Note: the PDK is modified. The flow below ran on ASAP7 with modified .lib files, in which the cells' delays, pin capacitances and power were randomly rescaled. The results are therefore not those of the original ASAP7. The other PDK files (.lef, .gds, wire RC) are unchanged.

## config.mk

```make
export PLATFORM = asap7
export DESIGN_NAME = prog_loader
export DESIGN_NICKNAME = d
export VERILOG_FILES = /design/src/rtl/prog_loader_pkg.sv /design/src/rtl/loader_timeout.sv /design/src/rtl/prog_loader.sv
export SDC_FILE = /design/constraint.sdc
export NUM_CORES = 1
export LEC_CHECK = 0
export BUFFER_PORTS_ARGS = -buffer_cell BUFx2_ASAP7_75t_R
export CORE_ASPECT_RATIO = 0.7
export CORE_MARGIN = 1
export CORE_UTILIZATION = 56
export CORNER = TC
export CTS_BUF_LIST = BUFx8_ASAP7_75t_R
export CTS_CLUSTER_SIZE = 14
export DETAILED_ROUTE_END_ITERATION = 6
export GPL_ROUTABILITY_DRIVEN = 0
export PLACE_DENSITY_LB_ADDON = 0.25
export SYNTH_ARGS = -nofsm -noshare
export SYNTH_HDL_FRONTEND = slang
export SYNTH_SLANG_ARGS = --single-unit
export TC_NLDM_LIB_FILES = /design/modified/asap7sc7p5t_AO_RVT_TT_nldm_211120.lib /design/modified/asap7sc7p5t_INVBUF_RVT_TT_nldm_220122.lib /design/modified/asap7sc7p5t_OA_RVT_TT_nldm_211120.lib /design/modified/asap7sc7p5t_SIMPLE_RVT_TT_nldm_211120.lib /design/modified/asap7sc7p5t_SEQ_RVT_TT_nldm_220123.lib
```

## constraint.sdc

```tcl
# times in ps, capacitances in fF
create_clock -name CLK -period 705 [get_ports CLK]
set_input_delay 141 -clock CLK [delete_from_list [all_inputs] [get_ports CLK]]
set_output_delay 141 -clock CLK [all_outputs]
set_load 1 [all_outputs]
```

## src/rtl/prog_loader_pkg.sv

```systemverilog
// Shared definitions for the program loader: FSM state encoding and the default frame marker.
package prog_loader_pkg;

   typedef enum logic [2:0] {
      SYNC  = 3'd0,
      LEN   = 3'd1,
      DATA  = 3'd2,
      CSUM  = 3'd3,
      DONE  = 3'd4,
      ERROR = 3'd5
   } state_t;

   localparam logic [7:0] SYNC_BYTE_DEF = 8'hA5;

   // States in which the loader consumes stream bytes.
   function automatic logic takes_bytes(input state_t s);
      return (s == SYNC) || (s == LEN) || (s == DATA) || (s == CSUM);
   endfunction

endpackage

```

## src/rtl/loader_timeout.sv

```systemverilog
// Idle-cycle watchdog: counts while enabled, clears on request, flags the cycle whose edge reaches the limit.
module loader_timeout #(
   parameter int unsigned TIMEOUT_CYCLES = 1000000
) (
   input  logic clk,
   input  logic reset,
   input  logic clear,
   input  logic en,
   output logic expired
);

   localparam int unsigned CW = ($clog2(TIMEOUT_CYCLES + 1) < 1) ? 1 : $clog2(TIMEOUT_CYCLES + 1);
   localparam logic [CW-1:0] LIM = CW'((TIMEOUT_CYCLES == 0) ? 0 : TIMEOUT_CYCLES - 1);

   logic [CW-1:0] cnt;

   always_ff @(posedge clk) begin
      if (reset || clear || !en)
         cnt <= '0;
      else if (cnt != LIM)
         cnt <= cnt + CW'(1);
   end

   // Asserted when this edge would be the TIMEOUT_CYCLES-th idle one.
   assign expired = (TIMEOUT_CYCLES != 0) && en && (cnt == LIM);

endmodule

```

## src/rtl/prog_loader.sv

```systemverilog
// Framed byte-stream program loader: SYNC, LEN, data, CSUM -> iram writes; holds the core until verified.
module prog_loader
   import prog_loader_pkg::*;
#(
   parameter int          ADDR_W         = 8,
   parameter logic [7:0]  SYNC_BYTE      = SYNC_BYTE_DEF,
   parameter int unsigned TIMEOUT_CYCLES = 1000000
) (
   input  logic              CLK,
   input  logic              reset,
   input  logic              restart,
   input  logic              in_valid,
   input  logic [7:0]        in_data,
   output logic              in_ready,
   output logic              wr_en,
   output logic [ADDR_W-1:0] wr_addr,
   output logic [7:0]        wr_data,
   output logic              cpu_hold,
   output logic              load_done,
   output logic              load_error
);

   localparam logic [8:0] DEPTH = 9'(1 << ADDR_W);

   state_t     state, state_d;
   logic [8:0] len, cnt, len_byte;
   logic [7:0] sum;
   logic       acc, expired, tmo_en, tmo_clear;
   logic       in_ready_d, wr_en_d, cpu_hold_d, load_done_d, load_error_d;

   // restart takes priority: a byte offered alongside it is not consumed.
   assign acc       = in_valid && in_ready && !restart;
   assign len_byte  = (in_data == 8'd0) ? 9'd256 : {1'b0, in_data};
   assign tmo_en    = (state == LEN) || (state == DATA) || (state == CSUM);
   assign tmo_clear = (in_valid && in_ready) || restart;

   loader_timeout #(.TIMEOUT_CYCLES(TIMEOUT_CYCLES)) u_timeout (
      .clk    (CLK),
      .reset  (reset),
      .clear  (tmo_clear),
      .en     (tmo_en),
      .expired(expired)
   );

   always_ff @(posedge CLK) begin
      if (reset) begin
         state      <= SYNC;
         in_ready   <= 1'b0;
         wr_en      <= 1'b0;
         cpu_hold   <= 1'b1;
         load_done  <= 1'b0;
         load_error <= 1'b0;
      end else begin
         state      <= state_d;
         in_ready   <= in_ready_d;
         wr_en      <= wr_en_d;
         cpu_hold   <= cpu_hold_d;
         load_done  <= load_done_d;
         load_error <= load_error_d;
      end
   end

   always_comb begin
      state_d = state;
      if (restart) begin
         state_d = SYNC;
      end else begin
         unique case (state)
            SYNC:  if (acc && in_data == SYNC_BYTE) state_d = LEN;
            LEN:   if (acc) state_d = (len_byte > DEPTH) ? ERROR : DATA;
                   else if (expired) state_d = ERROR;
            DATA:  if (acc) begin
                      if (cnt == len - 9'd1) state_d = CSUM;
                   end else if (expired) state_d = ERROR;
            CSUM:  if (acc) state_d = (in_data == sum) ? DONE : ERROR;
                   else if (expired) state_d = ERROR;
            default: state_d = state;
         endcase
      end
   end

   always_comb begin
      in_ready_d   = takes_bytes(state_d);
      wr_en_d      = acc && (state == DATA);
      cpu_hold_d   = (state_d != DONE);
      load_done_d  = (state_d == DONE);
      load_error_d = (state_d == ERROR);
   end

   always_ff @(posedge CLK) begin
      if (reset) begin
         wr_addr <= '0;
         wr_data <= '0;
         len     <= '0;
         cnt     <= '0;
         sum     <= '0;
      end else if (restart) begin
         len <= '0;
         cnt <= '0;
         sum <= '0;
      end else if (acc) begin
         case (state)
            LEN: begin
               len <= len_byte;
               cnt <= '0;
               sum <= '0;
            end
            DATA: begin
               wr_addr <= cnt[ADDR_W-1:0];
               wr_data <= in_data;
               sum     <= sum + in_data;
               cnt     <= cnt + 9'd1;
            end
            default: ;
         endcase
      end
   end

endmodule

```

## asap7_excerpts/config.mk

```make
# Excerpt of asap7/config.mk
# A value set with ?= is a default, which the design's own settings replace.
export DONT_USE_CELLS          = *x1p*_ASAP7* *xp*_ASAP7*
export DONT_USE_CELLS          += SDF* ICG*
export IO_PLACER_H             ?= M4
export IO_PLACER_V             ?= M5
export PLACE_DENSITY ?= 0.60
export MIN_ROUTING_LAYER       ?= M2
export MIN_CLK_ROUTING_LAYER   ?= M4
export MAX_ROUTING_LAYER       ?= M7
```

## asap7_excerpts/tech.lef

```lef
# Excerpt of asap7/lef/asap7_tech_1x_201209.lef
LAYER M1
  TYPE ROUTING ;
  DIRECTION VERTICAL ;
  PITCH 0.036 ;
  WIDTH 0.018 ;
END M1
LAYER M2
  TYPE ROUTING ;
  DIRECTION HORIZONTAL ;
  WIDTH 0.018 ;
  PITCH 0.045 0.036 ;
END M2
LAYER M3
  TYPE ROUTING ;
  DIRECTION VERTICAL ;
  PITCH 0.036 ;
  WIDTH 0.018 ;
END M3
LAYER M4
  TYPE ROUTING ;
  DIRECTION HORIZONTAL ;
  PITCH 0.048 ;
  WIDTH 0.024 ;
END M4
LAYER M5
  TYPE ROUTING ;
  DIRECTION VERTICAL ;
  PITCH 0.048 ;
  WIDTH 0.024 ;
END M5
LAYER M6
  TYPE ROUTING ;
  DIRECTION HORIZONTAL ;
  PITCH 0.064 ;
  WIDTH 0.032 ;
END M6
LAYER M7
  TYPE ROUTING ;
  DIRECTION VERTICAL ;
  PITCH 0.064 ;
  WIDTH 0.032 ;
  TYPE ROUTING ;
  DIRECTION VERTICAL ;
END M7
# Excerpt of asap7/lef/asap7sc7p5t_28_R_1x_220121a.lef
SITE asap7sc7p5t
  CLASS CORE ;
  SIZE 0.054 BY 0.270 ;
END asap7sc7p5t
```

## asap7_excerpts/setRC.tcl

```tcl
# Excerpt of asap7/setRC.tcl
# kohm/um and fF/um, for estimates until the routed wires are extracted.
set_layer_rc -layer M2 -resistance 4.62311E-02 -capacitance 1.84542E-01
set_layer_rc -layer M3 -resistance 3.63251E-02 -capacitance 1.53955E-01
set_layer_rc -layer M4 -resistance 2.03083E-02 -capacitance 1.89434E-01
set_layer_rc -layer M5 -resistance 1.93005E-02 -capacitance 1.71593E-01
set_layer_rc -layer M6 -resistance 1.18619E-02 -capacitance 1.76146E-01
set_layer_rc -layer M7 -resistance 1.25311E-02 -capacitance 1.47030E-01
set_wire_rc -signal -resistance 3.23151E-02 -capacitance 1.73323E-01
set_wire_rc -clock -resistance 5.13971E-02 -capacitance 1.44549E-01
```

## asap7_excerpts/modified/cells.lib

```liberty
/* Modified .lib (not the original ASAP7 values) */
/* Excerpt of the modified library that the flow read. Cells: for some kinds of gate, the type with
   the most instances after synthesis. Some cells of the worst setup path after synthesis are
   included. Some of that path's arcs have their delay table, with only the index points near the
   path's slews and loads. Where several tables fit an arc's edges, the slowest sets its delay;
   tables that set no delay on this path are left out. The other tables are samples, cut to their
   first index points. Units and nominal conditions, the same in each file, are given once. Other
   cells, attributes and tables are omitted. */
/* /design/modified/asap7sc7p5t_AO_RVT_TT_nldm_211120.lib (modified) */
library (asap7sc7p5t_AO_RVT_TT_nldm_211120) {
  delay_model : table_lookup;
  capacitive_load_unit (1,ff);
  leakage_power_unit : "1pW";
  time_unit : "1ps";
  voltage_unit : "1V";
  nom_voltage : 0.7;
  lu_table_template (delay_template_7x7_x1) {
    variable_1 : input_net_transition;
    variable_2 : total_output_net_capacitance;
  }
  cell (AO21x1_ASAP7_75t_R) {
    area : 0.08748;
    leakage_power () {
      value : 112.84;
    }
    pin (Y) {
      direction : output;
      function : "(A1 * A2) + (B)";
      max_capacitance : 46.08;
      timing () {
        related_pin : "A1";
        timing_sense : positive_unate;
        timing_type : combinational;
        cell_rise (delay_template_7x7_x1) {
          index_1 ("5, 10, 20");
          index_2 ("0.72, 1.44, 2.88");
          values ( \
            "25.2427, 30.1972, 39.2001", \
            "26.92, 31.8722, 40.8667", \
            "30.001, 34.9584, 43.9713" \
          );
        }
      }
    }
    pin (A1) {
      direction : input;
      capacitance : 0.550465;
      rise_capacitance : 0.550465;
      fall_capacitance : 0.542004;
    }
    pin (A2) {
      direction : input;
      capacitance : 0.56432;
      rise_capacitance : 0.56432;
      fall_capacitance : 0.563914;
    }
    pin (B) {
      direction : input;
      capacitance : 0.56503;
      rise_capacitance : 0.558865;
      fall_capacitance : 0.56503;
    }
  }
}
/* /design/modified/asap7sc7p5t_INVBUF_RVT_TT_nldm_220122.lib (modified) */
library (asap7sc7p5t_INVBUF_RVT_TT_nldm_211120) {
  lu_table_template (delay_template_7x7_x1) {
    variable_1 : input_net_transition;
    variable_2 : total_output_net_capacitance;
  }
  power_lut_template (power_template_7x7_x1) {
    variable_1 : input_transition_time;
    variable_2 : total_output_net_capacitance;
  }
  cell (BUFx2_ASAP7_75t_R) {
    area : 0.0729;
    leakage_power () {
      value : 99.591;
    }
    pin (Y) {
      direction : output;
      function : "A";
      max_capacitance : 92.16;
      timing () {
        related_pin : "A";
        timing_sense : positive_unate;
        timing_type : combinational;
        cell_rise (delay_template_7x7_x1) {
          index_1 ("10, 20");
          index_2 ("1.44, 2.88, 5.76");
          values ( \
            "38.0658, 44.6688, 57.0456", \
            "44.6375, 51.2851, 63.3856" \
          );
        }
      }
      internal_power () {
        related_pin : "A";
        rise_power (power_template_7x7_x1) {
          index_1 ("5, 10");
          index_2 ("1.44, 2.88, 5.76");
          values ( \
            "0.118179, 0.123831, 0.128934", \
            "0.115701, 0.120883, 0.126662" \
          );
        }
      }
    }
    pin (A) {
      direction : input;
      capacitance : 0.464823;
      rise_capacitance : 0.464823;
      fall_capacitance : 0.46478;
    }
  }
  cell (INVx1_ASAP7_75t_R) {
    area : 0.04374;
    leakage_power () {
      value : 25.0678;
    }
    pin (Y) {
      direction : output;
      function : "!A";
      max_capacitance : 46.08;
      timing () {
        related_pin : "A";
        timing_sense : negative_unate;
        timing_type : combinational;
        cell_fall (delay_template_7x7_x1) {
          index_1 ("20, 40, 80");
          index_2 ("0.72, 1.44");
          values ( \
            "16.3719, 21.6664", \
            "21.4958, 28.8726", \
            "28.1192, 38.423" \
          );
        }
      }
    }
    pin (A) {
      direction : input;
      capacitance : 0.526939;
      rise_capacitance : 0.526939;
      fall_capacitance : 0.5267;
    }
  }
}
/* /design/modified/asap7sc7p5t_OA_RVT_TT_nldm_211120.lib (modified) */
library (asap7sc7p5t_OA_RVT_TT_nldm_211120) {
  lu_table_template (delay_template_7x7_x1) {
    variable_1 : input_net_transition;
    variable_2 : total_output_net_capacitance;
  }
  cell (OA211x2_ASAP7_75t_R) {
    area : 0.11664;
    leakage_power () {
      value : 101.405;
    }
    pin (Y) {
      direction : output;
      function : "(A1 * B * C) + (A2 * B * C)";
      max_capacitance : 92.16;
    }
    pin (A1) {
      direction : input;
      capacitance : 0.37095;
      rise_capacitance : 0.367173;
      fall_capacitance : 0.37095;
    }
    pin (A2) {
      direction : input;
      capacitance : 0.39285;
      rise_capacitance : 0.392655;
      fall_capacitance : 0.39285;
    }
    pin (B) {
      direction : input;
      capacitance : 0.299297;
      rise_capacitance : 0.299297;
      fall_capacitance : 0.294537;
    }
    pin (C) {
      direction : input;
      capacitance : 0.307385;
      rise_capacitance : 0.307385;
      fall_capacitance : 0.300851;
    }
  }
  cell (OA21x2_ASAP7_75t_R) {
    area : 0.10206;
    pin (Y) {
      direction : output;
      function : "(A1 * B) + (A2 * B)";
      max_capacitance : 92.16;
      timing () {
        related_pin : "A2";
        timing_sense : positive_unate;
        timing_type : combinational;
        cell_fall (delay_template_7x7_x1) {
          index_1 ("10, 20, 40");
          index_2 ("1.44, 2.88, 5.76");
          values ( \
            "33.9023, 38.5794, 46.3093", \
            "38.1556, 42.8309, 50.5806", \
            "46.2807, 50.983, 58.7655" \
          );
        }
      }
    }
    pin (A1) {
      direction : input;
      capacitance : 0.42156;
      rise_capacitance : 0.41583;
      fall_capacitance : 0.42156;
    }
    pin (A2) {
      direction : input;
      capacitance : 0.444517;
      rise_capacitance : 0.443782;
      fall_capacitance : 0.444517;
    }
    pin (B) {
      direction : input;
      capacitance : 0.435217;
      rise_capacitance : 0.435217;
      fall_capacitance : 0.429484;
    }
  }
}
/* /design/modified/asap7sc7p5t_SIMPLE_RVT_TT_nldm_211120.lib (modified) */
library (asap7sc7p5t_SIMPLE_RVT_TT_nldm_211120) {
  lu_table_template (delay_template_7x7_x1) {
    variable_1 : input_net_transition;
    variable_2 : total_output_net_capacitance;
  }
  power_lut_template (power_template_7x7_x1) {
    variable_1 : input_transition_time;
    variable_2 : total_output_net_capacitance;
  }
  cell (AND2x2_ASAP7_75t_R) {
    area : 0.08748;
    pin (Y) {
      direction : output;
      function : "(A * B)";
      max_capacitance : 92.16;
      timing () {
        related_pin : "B";
        timing_sense : positive_unate;
        timing_type : combinational;
        cell_fall (delay_template_7x7_x1) {
          index_1 ("10, 20, 40");
          index_2 ("1.44, 2.88");
          values ( \
            "24.6305, 28.3333", \
            "29.0033, 32.682", \
            "36.6908, 40.4972" \
          );
        }
      }
    }
    pin (A) {
      direction : input;
      capacitance : 0.541325;
      rise_capacitance : 0.541325;
      fall_capacitance : 0.526515;
    }
    pin (B) {
      direction : input;
      capacitance : 0.589481;
      rise_capacitance : 0.589148;
      fall_capacitance : 0.589481;
    }
  }
  cell (AND3x1_ASAP7_75t_R) {
    area : 0.08748;
    leakage_power () {
      value : 43.3268;
    }
    pin (Y) {
      direction : output;
      function : "(A * B * C)";
      max_capacitance : 46.08;
    }
    pin (A) {
      direction : input;
      capacitance : 0.660526;
      rise_capacitance : 0.659794;
      fall_capacitance : 0.660526;
    }
    pin (B) {
      direction : input;
      capacitance : 0.619377;
      rise_capacitance : 0.619377;
      fall_capacitance : 0.606033;
    }
    pin (C) {
      direction : input;
      capacitance : 0.618565;
      rise_capacitance : 0.618565;
      fall_capacitance : 0.60399;
    }
  }
  cell (FAx1_ASAP7_75t_R) {
    area : 0.20412;
    leakage_power () {
      value : 171.873;
    }
    pin (CON) {
      direction : output;
      function : "(!A * !B) + (!A * !CI) + (!B * !CI)";
      max_capacitance : 46.08;
      timing () {
        related_pin : "CI";
        timing_sense : negative_unate;
        timing_type : combinational;
        when : "(A * !B)";
        cell_fall (delay_template_7x7_x1) {
          index_1 ("40, 80, 160");
          index_2 ("0.72, 1.44");
          values ( \
            "40.0842, 48.6734", \
            "52.3596, 63.5474", \
            "67.7664, 83.1042" \
          );
        }
      }
    }
    pin (SN) {
      direction : output;
      function : "(A * B * !CI) + (A * !B * CI) + (!A * B * CI) + (!A * !B * !CI)";
      max_capacitance : 46.08;
    }
    pin (A) {
      direction : input;
      capacitance : 1.40676;
      rise_capacitance : 1.40393;
      fall_capacitance : 1.40676;
    }
    pin (B) {
      direction : input;
      capacitance : 1.53747;
      rise_capacitance : 1.53681;
      fall_capacitance : 1.53747;
    }
    pin (CI) {
      direction : input;
      capacitance : 1.15073;
      rise_capacitance : 1.14907;
      fall_capacitance : 1.15073;
    }
  }
  cell (NAND2x1_ASAP7_75t_R) {
    area : 0.08748;
    leakage_power () {
      value : 45.6178;
    }
    pin (Y) {
      direction : output;
      function : "(!A) + (!B)";
      max_capacitance : 46.08;
      timing () {
        related_pin : "A";
        timing_sense : negative_unate;
        timing_type : combinational;
        cell_rise (delay_template_7x7_x1) {
          index_1 ("5, 10, 20");
          index_2 ("0.72, 1.44, 2.88");
          values ( \
            "20.6504, 26.5492, 38.0544", \
            "24.0641, 30.1565, 41.6232", \
            "31.3439, 37.3215, 48.9303" \
          );
        }
      }
      internal_power () {
        related_pin : "B";
        rise_power (power_template_7x7_x1) {
          index_1 ("5, 10, 20");
          index_2 ("0.72, 1.44, 2.88");
          values ( \
            "0.106642, 0.110884, 0.11432", \
            "0.102447, 0.105771, 0.109615", \
            "0.0982965, 0.100825, 0.104656" \
          );
        }
      }
    }
    pin (A) {
      direction : input;
      capacitance : 1.0991;
      rise_capacitance : 1.0991;
      fall_capacitance : 1.05891;
    }
    pin (B) {
      direction : input;
      capacitance : 1.09927;
      rise_capacitance : 1.09762;
      fall_capacitance : 1.09927;
    }
  }
  cell (NOR2x1_ASAP7_75t_R) {
    area : 0.08748;
    leakage_power () {
      value : 41.0314;
    }
    pin (Y) {
      direction : output;
      function : "(!A * !B)";
      max_capacitance : 46.08;
      timing () {
        related_pin : "B";
        timing_sense : negative_unate;
        timing_type : combinational;
        cell_rise (delay_template_7x7_x1) {
          index_1 ("5, 10, 20");
          index_2 ("0.72, 1.44, 2.88");
          values ( \
            "8.87752, 12.0559, 18.2171", \
            "10.4905, 13.7478, 19.8422", \
            "13.2601, 17.0912, 23.3528" \
          );
        }
      }
    }
    pin (A) {
      direction : input;
      capacitance : 0.791074;
      rise_capacitance : 0.761357;
      fall_capacitance : 0.791074;
    }
    pin (B) {
      direction : input;
      capacitance : 0.803572;
      rise_capacitance : 0.803572;
      fall_capacitance : 0.801621;
    }
  }
  cell (OR2x2_ASAP7_75t_R) {
    area : 0.08748;
    leakage_power () {
      value : 111.138;
    }
    pin (Y) {
      direction : output;
      function : "(A) + (B)";
      max_capacitance : 92.16;
      timing () {
        related_pin : "A";
        timing_sense : positive_unate;
        timing_type : combinational;
        cell_rise (delay_template_7x7_x1) {
          index_1 ("5, 10, 20");
          index_2 ("1.44, 2.88, 5.76");
          values ( \
            "26.1661, 30.9373, 39.4724", \
            "28.6611, 33.4548, 41.9938", \
            "33.4233, 38.1552, 46.6907" \
          );
        }
      }
    }
    pin (A) {
      direction : input;
      capacitance : 0.562456;
      rise_capacitance : 0.549958;
      fall_capacitance : 0.562456;
    }
    pin (B) {
      direction : input;
      capacitance : 0.578048;
      rise_capacitance : 0.578048;
      fall_capacitance : 0.57671;
    }
  }
  cell (XOR2x2_ASAP7_75t_R) {
    area : 0.16038;
    leakage_power () {
      value : 217.758;
    }
    pin (Y) {
      direction : output;
      function : "(A * !B) + (!A * B)";
      max_capacitance : 92.16;
      timing () {
        related_pin : "B";
        timing_sense : positive_unate;
        timing_type : combinational;
        when : "!A";
        cell_fall (delay_template_7x7_x1) {
          index_1 ("20, 40, 80");
          index_2 ("1.44, 2.88");
          values ( \
            "53.6324, 60.0389", \
            "62.3047, 68.7321", \
            "75.8767, 82.6565" \
          );
        }
      }
    }
    pin (A) {
      direction : input;
      capacitance : 0.79192;
      rise_capacitance : 0.721666;
      fall_capacitance : 0.79192;
    }
    pin (B) {
      direction : input;
      capacitance : 0.835947;
      rise_capacitance : 0.835947;
      fall_capacitance : 0.82933;
    }
  }
}
/* /design/modified/asap7sc7p5t_SEQ_RVT_TT_nldm_220123.lib (modified) */
library (asap7sc7p5t_SEQ_RVT_TT_nldm_220123) {
  lu_table_template (delay_template_7x7) {
    variable_1 : input_net_transition;
    variable_2 : total_output_net_capacitance;
  }
  power_lut_template (passive_power_template_7x1) {
    variable_1 : input_transition_time;
  }
  cell (DFFHQNx1_ASAP7_75t_R) {
    area : 0.2916;
    leakage_power () {
      value : 202.169;
    }
    pin (QN) {
      direction : output;
      function : "IQN";
      max_capacitance : 46.08;
      timing () {
        related_pin : "CLK";
        timing_sense : non_unate;
        timing_type : rising_edge;
        cell_rise (delay_template_7x7) {
          index_1 ("5, 10");
          index_2 ("0.72, 1.44");
          values ( \
            "87.6761, 96.7884", \
            "90.9031, 100.026" \
          );
        }
      }
    }
    pin (CLK) {
      direction : input;
      capacitance : 0.493725;
      rise_capacitance : 0.493446;
      fall_capacitance : 0.493725;
      internal_power () {
        when : "(!D * !QN)";
        fall_power (passive_power_template_7x1) {
          index_1 ("5, 10");
          values ( \
            "0.367256, 0.365059" \
          );
        }
      }
    }
    pin (D) {
      direction : input;
      capacitance : 0.581175;
      rise_capacitance : 0.581175;
      fall_capacitance : 0.577934;
    }
    ff (IQN,IQNN) {
      clocked_on : "CLK";
      next_state : "!D";
    }
  }
}
```

The following results are with the modified .lib, not the original.
* Use of the excerpt's cells after synthesis
** Instances and area
- DFFHQNx1 :: count 70, area of all instances 20.412 um^2
- BUFx2 :: count 57, area of all instances 4.155 um^2
- INVx1 :: count 50, area of all instances 2.187 um^2
- NAND2x1 :: count 45, area of all instances 3.937 um^2
- OA211x2 :: count 29, area of all instances 3.383 um^2
- AND3x1 :: count 25, area of all instances 2.187 um^2
- XOR2x2 :: count 17, area of all instances 2.726 um^2
- AND2x2 :: count 16, area of all instances 1.400 um^2
- OR2x2 :: count 16, area of all instances 1.400 um^2
- OA21x2 :: count 8, area of all instances 0.816 um^2
- NOR2x1 :: count 7, area of all instances 0.612 um^2
- FAx1 :: count 5, area of all instances 1.021 um^2
- AO21x1 :: count 5, area of all instances 0.437 um^2
- types not in the excerpt (19) :: count 88, area of all instances 10.425 um^2
- all cells :: count 438, area of all instances 55.098 um^2

* Cell delays on the worst setup path before layout
OpenSTA, ideal clock, no wires.
** Start of the path
- Path kind :: input port to flip-flop
- Arrival at the input port :: 141.0 ps
** Arc by arc
- BUFx2 :: timing arc A to Y, edge in and out fall to fall, input slew 0.0 ps, fanout 7, output load 4.36 fF, cell delay 45.3 ps
- AND2x2 :: timing arc B to Y, edge in and out fall to fall, input slew 38.4 ps, fanout 2, output load 1.26 fF, cell delay 35.6 ps
- MAJx2 :: timing arc C to Y, edge in and out fall to fall, input slew 12.2 ps, fanout 1, output load 0.74 fF, cell delay 45.3 ps
- MAJx2 :: timing arc C to Y, edge in and out fall to fall, input slew 17.0 ps, fanout 1, output load 1.15 fF, cell delay 49.2 ps
- FAx1 :: timing arc CI to CON, edge in and out fall to rise, input slew 18.8 ps, fanout 1, output load 0.53 fF, cell delay 34.7 ps
- INVx1 :: timing arc A to Y, edge in and out rise to fall, input slew 58.5 ps, fanout 1, output load 1.15 fF, cell delay 29.8 ps
- FAx1 :: timing arc CI to CON, edge in and out fall to rise, input slew 33.4 ps, fanout 1, output load 0.53 fF, cell delay 42.3 ps
- INVx1 :: timing arc A to Y, edge in and out rise to fall, input slew 59.8 ps, fanout 1, output load 1.15 fF, cell delay 30.1 ps
- FAx1 :: timing arc CI to CON, edge in and out fall to rise, input slew 33.8 ps, fanout 1, output load 1.15 fF, cell delay 51.0 ps
- FAx1 :: timing arc CI to CON, edge in and out rise to fall, input slew 73.3 ps, fanout 1, output load 0.83 fF, cell delay 52.0 ps
- XOR2x2 :: timing arc B to Y, edge in and out fall to fall, input slew 62.2 ps, fanout 2, output load 1.05 fF, cell delay 68.0 ps
- OA21x2 :: timing arc A2 to Y, edge in and out fall to fall, input slew 20.6 ps, fanout 1, output load 0.80 fF, cell delay 36.3 ps
- NOR2x1 :: timing arc B to Y, edge in and out fall to rise, input slew 14.0 ps, fanout 1, output load 0.42 fF, cell delay 10.1 ps
- OA21x2 :: timing arc A1 to Y, edge in and out rise to rise, input slew 16.5 ps, fanout 1, output load 0.46 fF, cell delay 30.0 ps
- BUFx2 :: timing arc A to Y, edge in and out rise to rise, input slew 12.4 ps, fanout 1, output load 0.58 fF, cell delay 35.7 ps
** End of the path
- Arrival :: 736.4 ps
- Data required time :: 666.2 ps
- Setup slack :: -70.1 ps

The following results are with the modified .lib, not the original.
==> reports/qor.yml <==
status: "finished, final reports clean"
fmax_ghz: 1.44
slew_viol_final: 0
drive_above_1_share: 0.358
rsz0062_at_grt: "yes"
cts_root_buf: "BUFx8"
drt_iter0_markers: 114
power_frac_seq: 0.458
io_buffer_count: 32
grt_max_degree: 28
core_area_um2: 95.8
cts_tree: "done"
layout_commonest_cell: "DFFHQNx1"
routed-wl-m4_um: 110
die_w_um: 13.9
grt-ovfl-total: 0
fin_worst_skew_ps: 6.36
swShare: 0.326
post-route-period-util: 0.984
hold_buffers: 0
power.total_uw: 163
internal_power_uw: 110
p_clk_frac: 0.501
yosysWarnings: 1
timing.rr.start: "sum[0]"
cp.required_ps: 799
async_reset_ff_frac: 0
path_clk_slew_ps: 33
finalSetupViolations: 0
drt-pass1-iter-count: 3
p_comb_frac: 0.040
synth_seq_cells: 70
cap_violations: 0
m2_length_um: 430
dr_wl_m3_um: 349
synth_area_um2: 55.1
p_per_area_nw_per_um2: 2810
ys_top_cells_by_area: "DFFHQNx1, BUFx2, NAND2x1, OA211x2, XOR2x2"
p_leak_nw: 40.7
cts_buffer_depth: 2
critical_path_class: "register to register"
endpoint: "sum[7]"
hold_depth: 2
cts_made_buffers: 9
critPathCaptureType: "register"
fill_cells: 505
synth_cell_type_count: 32
dieArea_um2: 143
grt_pass1_vias: 3123
drcViolationCount: 0
reg2reg_slack_ps: 11
startpoint: "sum[0]"
vias_per_cell: 7.05
slew_headroom: 0.255
synth_top_area_cell: "DFFHQNx1"
grt_use_total: 0.0800
synthCells: 438
vias: 3495
cp_max_fo: 2
worst_hold_slack_ps: 55.5
clk_latency_ps: 115
nets: 448
ioPinCount: 33
num_rows: 30
cts_max_level: 3
ys_seq_area_frac: 0.370
finalHoldViolCount: 0
synth.top_cell.area_share: 0.370
synth_nets: 455
period_needed_ps: 694
grt_pass1_wl_mm: 1.48
ys.flop_type: "DFFHQNx1"
arrival_ps: 788
antenna_left: 0
start_kind: "register"
worst_pin_slew_ps: 238
dp_hpwl_um: 685
layout_common_cells: "DFFHQNx1, INVx1, NAND2x1"
min_from: "reset"
timing.rr.end: "sum[7]"
drt-total-wl_um: 906
syn_area_per_cell_um2: 0.126
wl_per_cell_um: 1.83
area_growth_pct: 4.97
hp-class: "input port to register"
reg2regPathDepth: 14
switching_power_uw: 53.0
n_antenna_cell: 0
peakVddDrop_uv: 871
die_y_um: 10.3
start_util: 0.575
clock_sinks: 70
[power groups by stage]
stage	Sequential (mW)	Clock, mW	Combinational [mW]
2_1_floorplan	0.0780	0	0.00421
3_3_place_gp	0.0780	0	0.00646
3_5_place_dp	0.0780	0	0.00653
4_1_cts	0.0746	0.0826	0.00658
5_1_grt	0.0745	0.0868	0.00694
6_report	0.0746	0.0815	0.00657
[worst min-delay path by stage]
stage,end,slack (ps)
after floorplan,wr_data[0],104
after global placement,wr_data[0],114
after detailed placement,wr_data[0],112
after CTS,state[2],52
after global routing,state[2],50
final,state[2],56
[synthesized netlist by cell type (all sizes together), types with 9 or more instances]
| library cell | count |
|---|---|
| AND2 | 16 |
| AND3 | 27 |
| AND4 | 11 |
| BUF | 61 |
| DFFHQN | 70 |
| INV | 50 |
| NAND2 | 45 |
| OA211 | 29 |
| OR2 | 16 |
| OR3 | 14 |
| OR4 | 10 |
| XNOR2 | 9 |
| XOR2 | 17 |
[state kept, by name (all words and copies together) (netlist names), 3 cells and up]
signal,count
u_timeout.cnt,20
sum,8
state,3
len,9
wr_addr,8
wr_data,8
cnt,9
[critical path, cell delays in order, from the launching register on]
cell      delay (ps)
DFFHQNx1         115
INVx2             25
AND2x4            30
MAJx2             47
MAJx2             50
FAx1              38
INVx1             32
FAx1              45
INVx1             34
FAx1              60
FAx1              51
XOR2x2            68
OA21x2            37
NOR2x1            11
OA21x2            30
[final cells by class]
type,instances,area (um^2),area share
Multi-Input combinational cell,257,27.9,0.482
Inverter,50,2.20,0.0381
Clock buffer,9,1.57,0.0272
Clock inverter,7,0.700,0.0121
Sequential cell,70,20.4,0.353
Tap cell,60,1.75,0.0302
Timing Repair Buffer,43,3.30,0.0570
[stage by stage]
step | cell area [um^2] | cells | worst slack [ps] | setup TNS (ps) | util
CTS | 57.8 | 496 | -0.00144 | -0.00144 | 0.604
finish | 57.8 | 496 | 11.0 | 0 | 0.604
floorplan | 55.4 | 438 | -59.3 | -59.3 | -
detailed placement | 55.5 | 479 | -58.5 | -75.2 | 0.579
global placement | 55.5 | 479 | -51.0 | -61.2 | 0.579
global route | 57.8 | 496 | -13.6 | -13.6 | 0.604
[metal layers]
metal	GRT usage	part of all wire
M7	0	0
M6	0	0
M5	0.0194	0.017
M4	0.0321	0.12
M3	0.121	0.39
M2	0.224	0.47
[what timing repair did]
item | 4_1_cts | 5_1_grt
setup buffers | 1 | 0
pin swaps | 5 | 2
resized for setup | 1 | 0
hold endpoints to repair | 0 | 0
setup endpoints to repair | 1 | 1
cloned | 0 | 0
[cells by family (layout without fill, tap and decap cells)]
group,count (synthesis),after routing,synth area share
AND/OR/NAND/NOR,162,162,0.275
buffers and inverters,111,109,0.124
flip-flops,70,70,0.370
AO/OA/AOI/OAI,62,62,0.131
XOR/XNOR,26,26,0.0762
adder cells (fa/ha/maj),7,7,0.0233
Power figures use the tool's default switching activity.
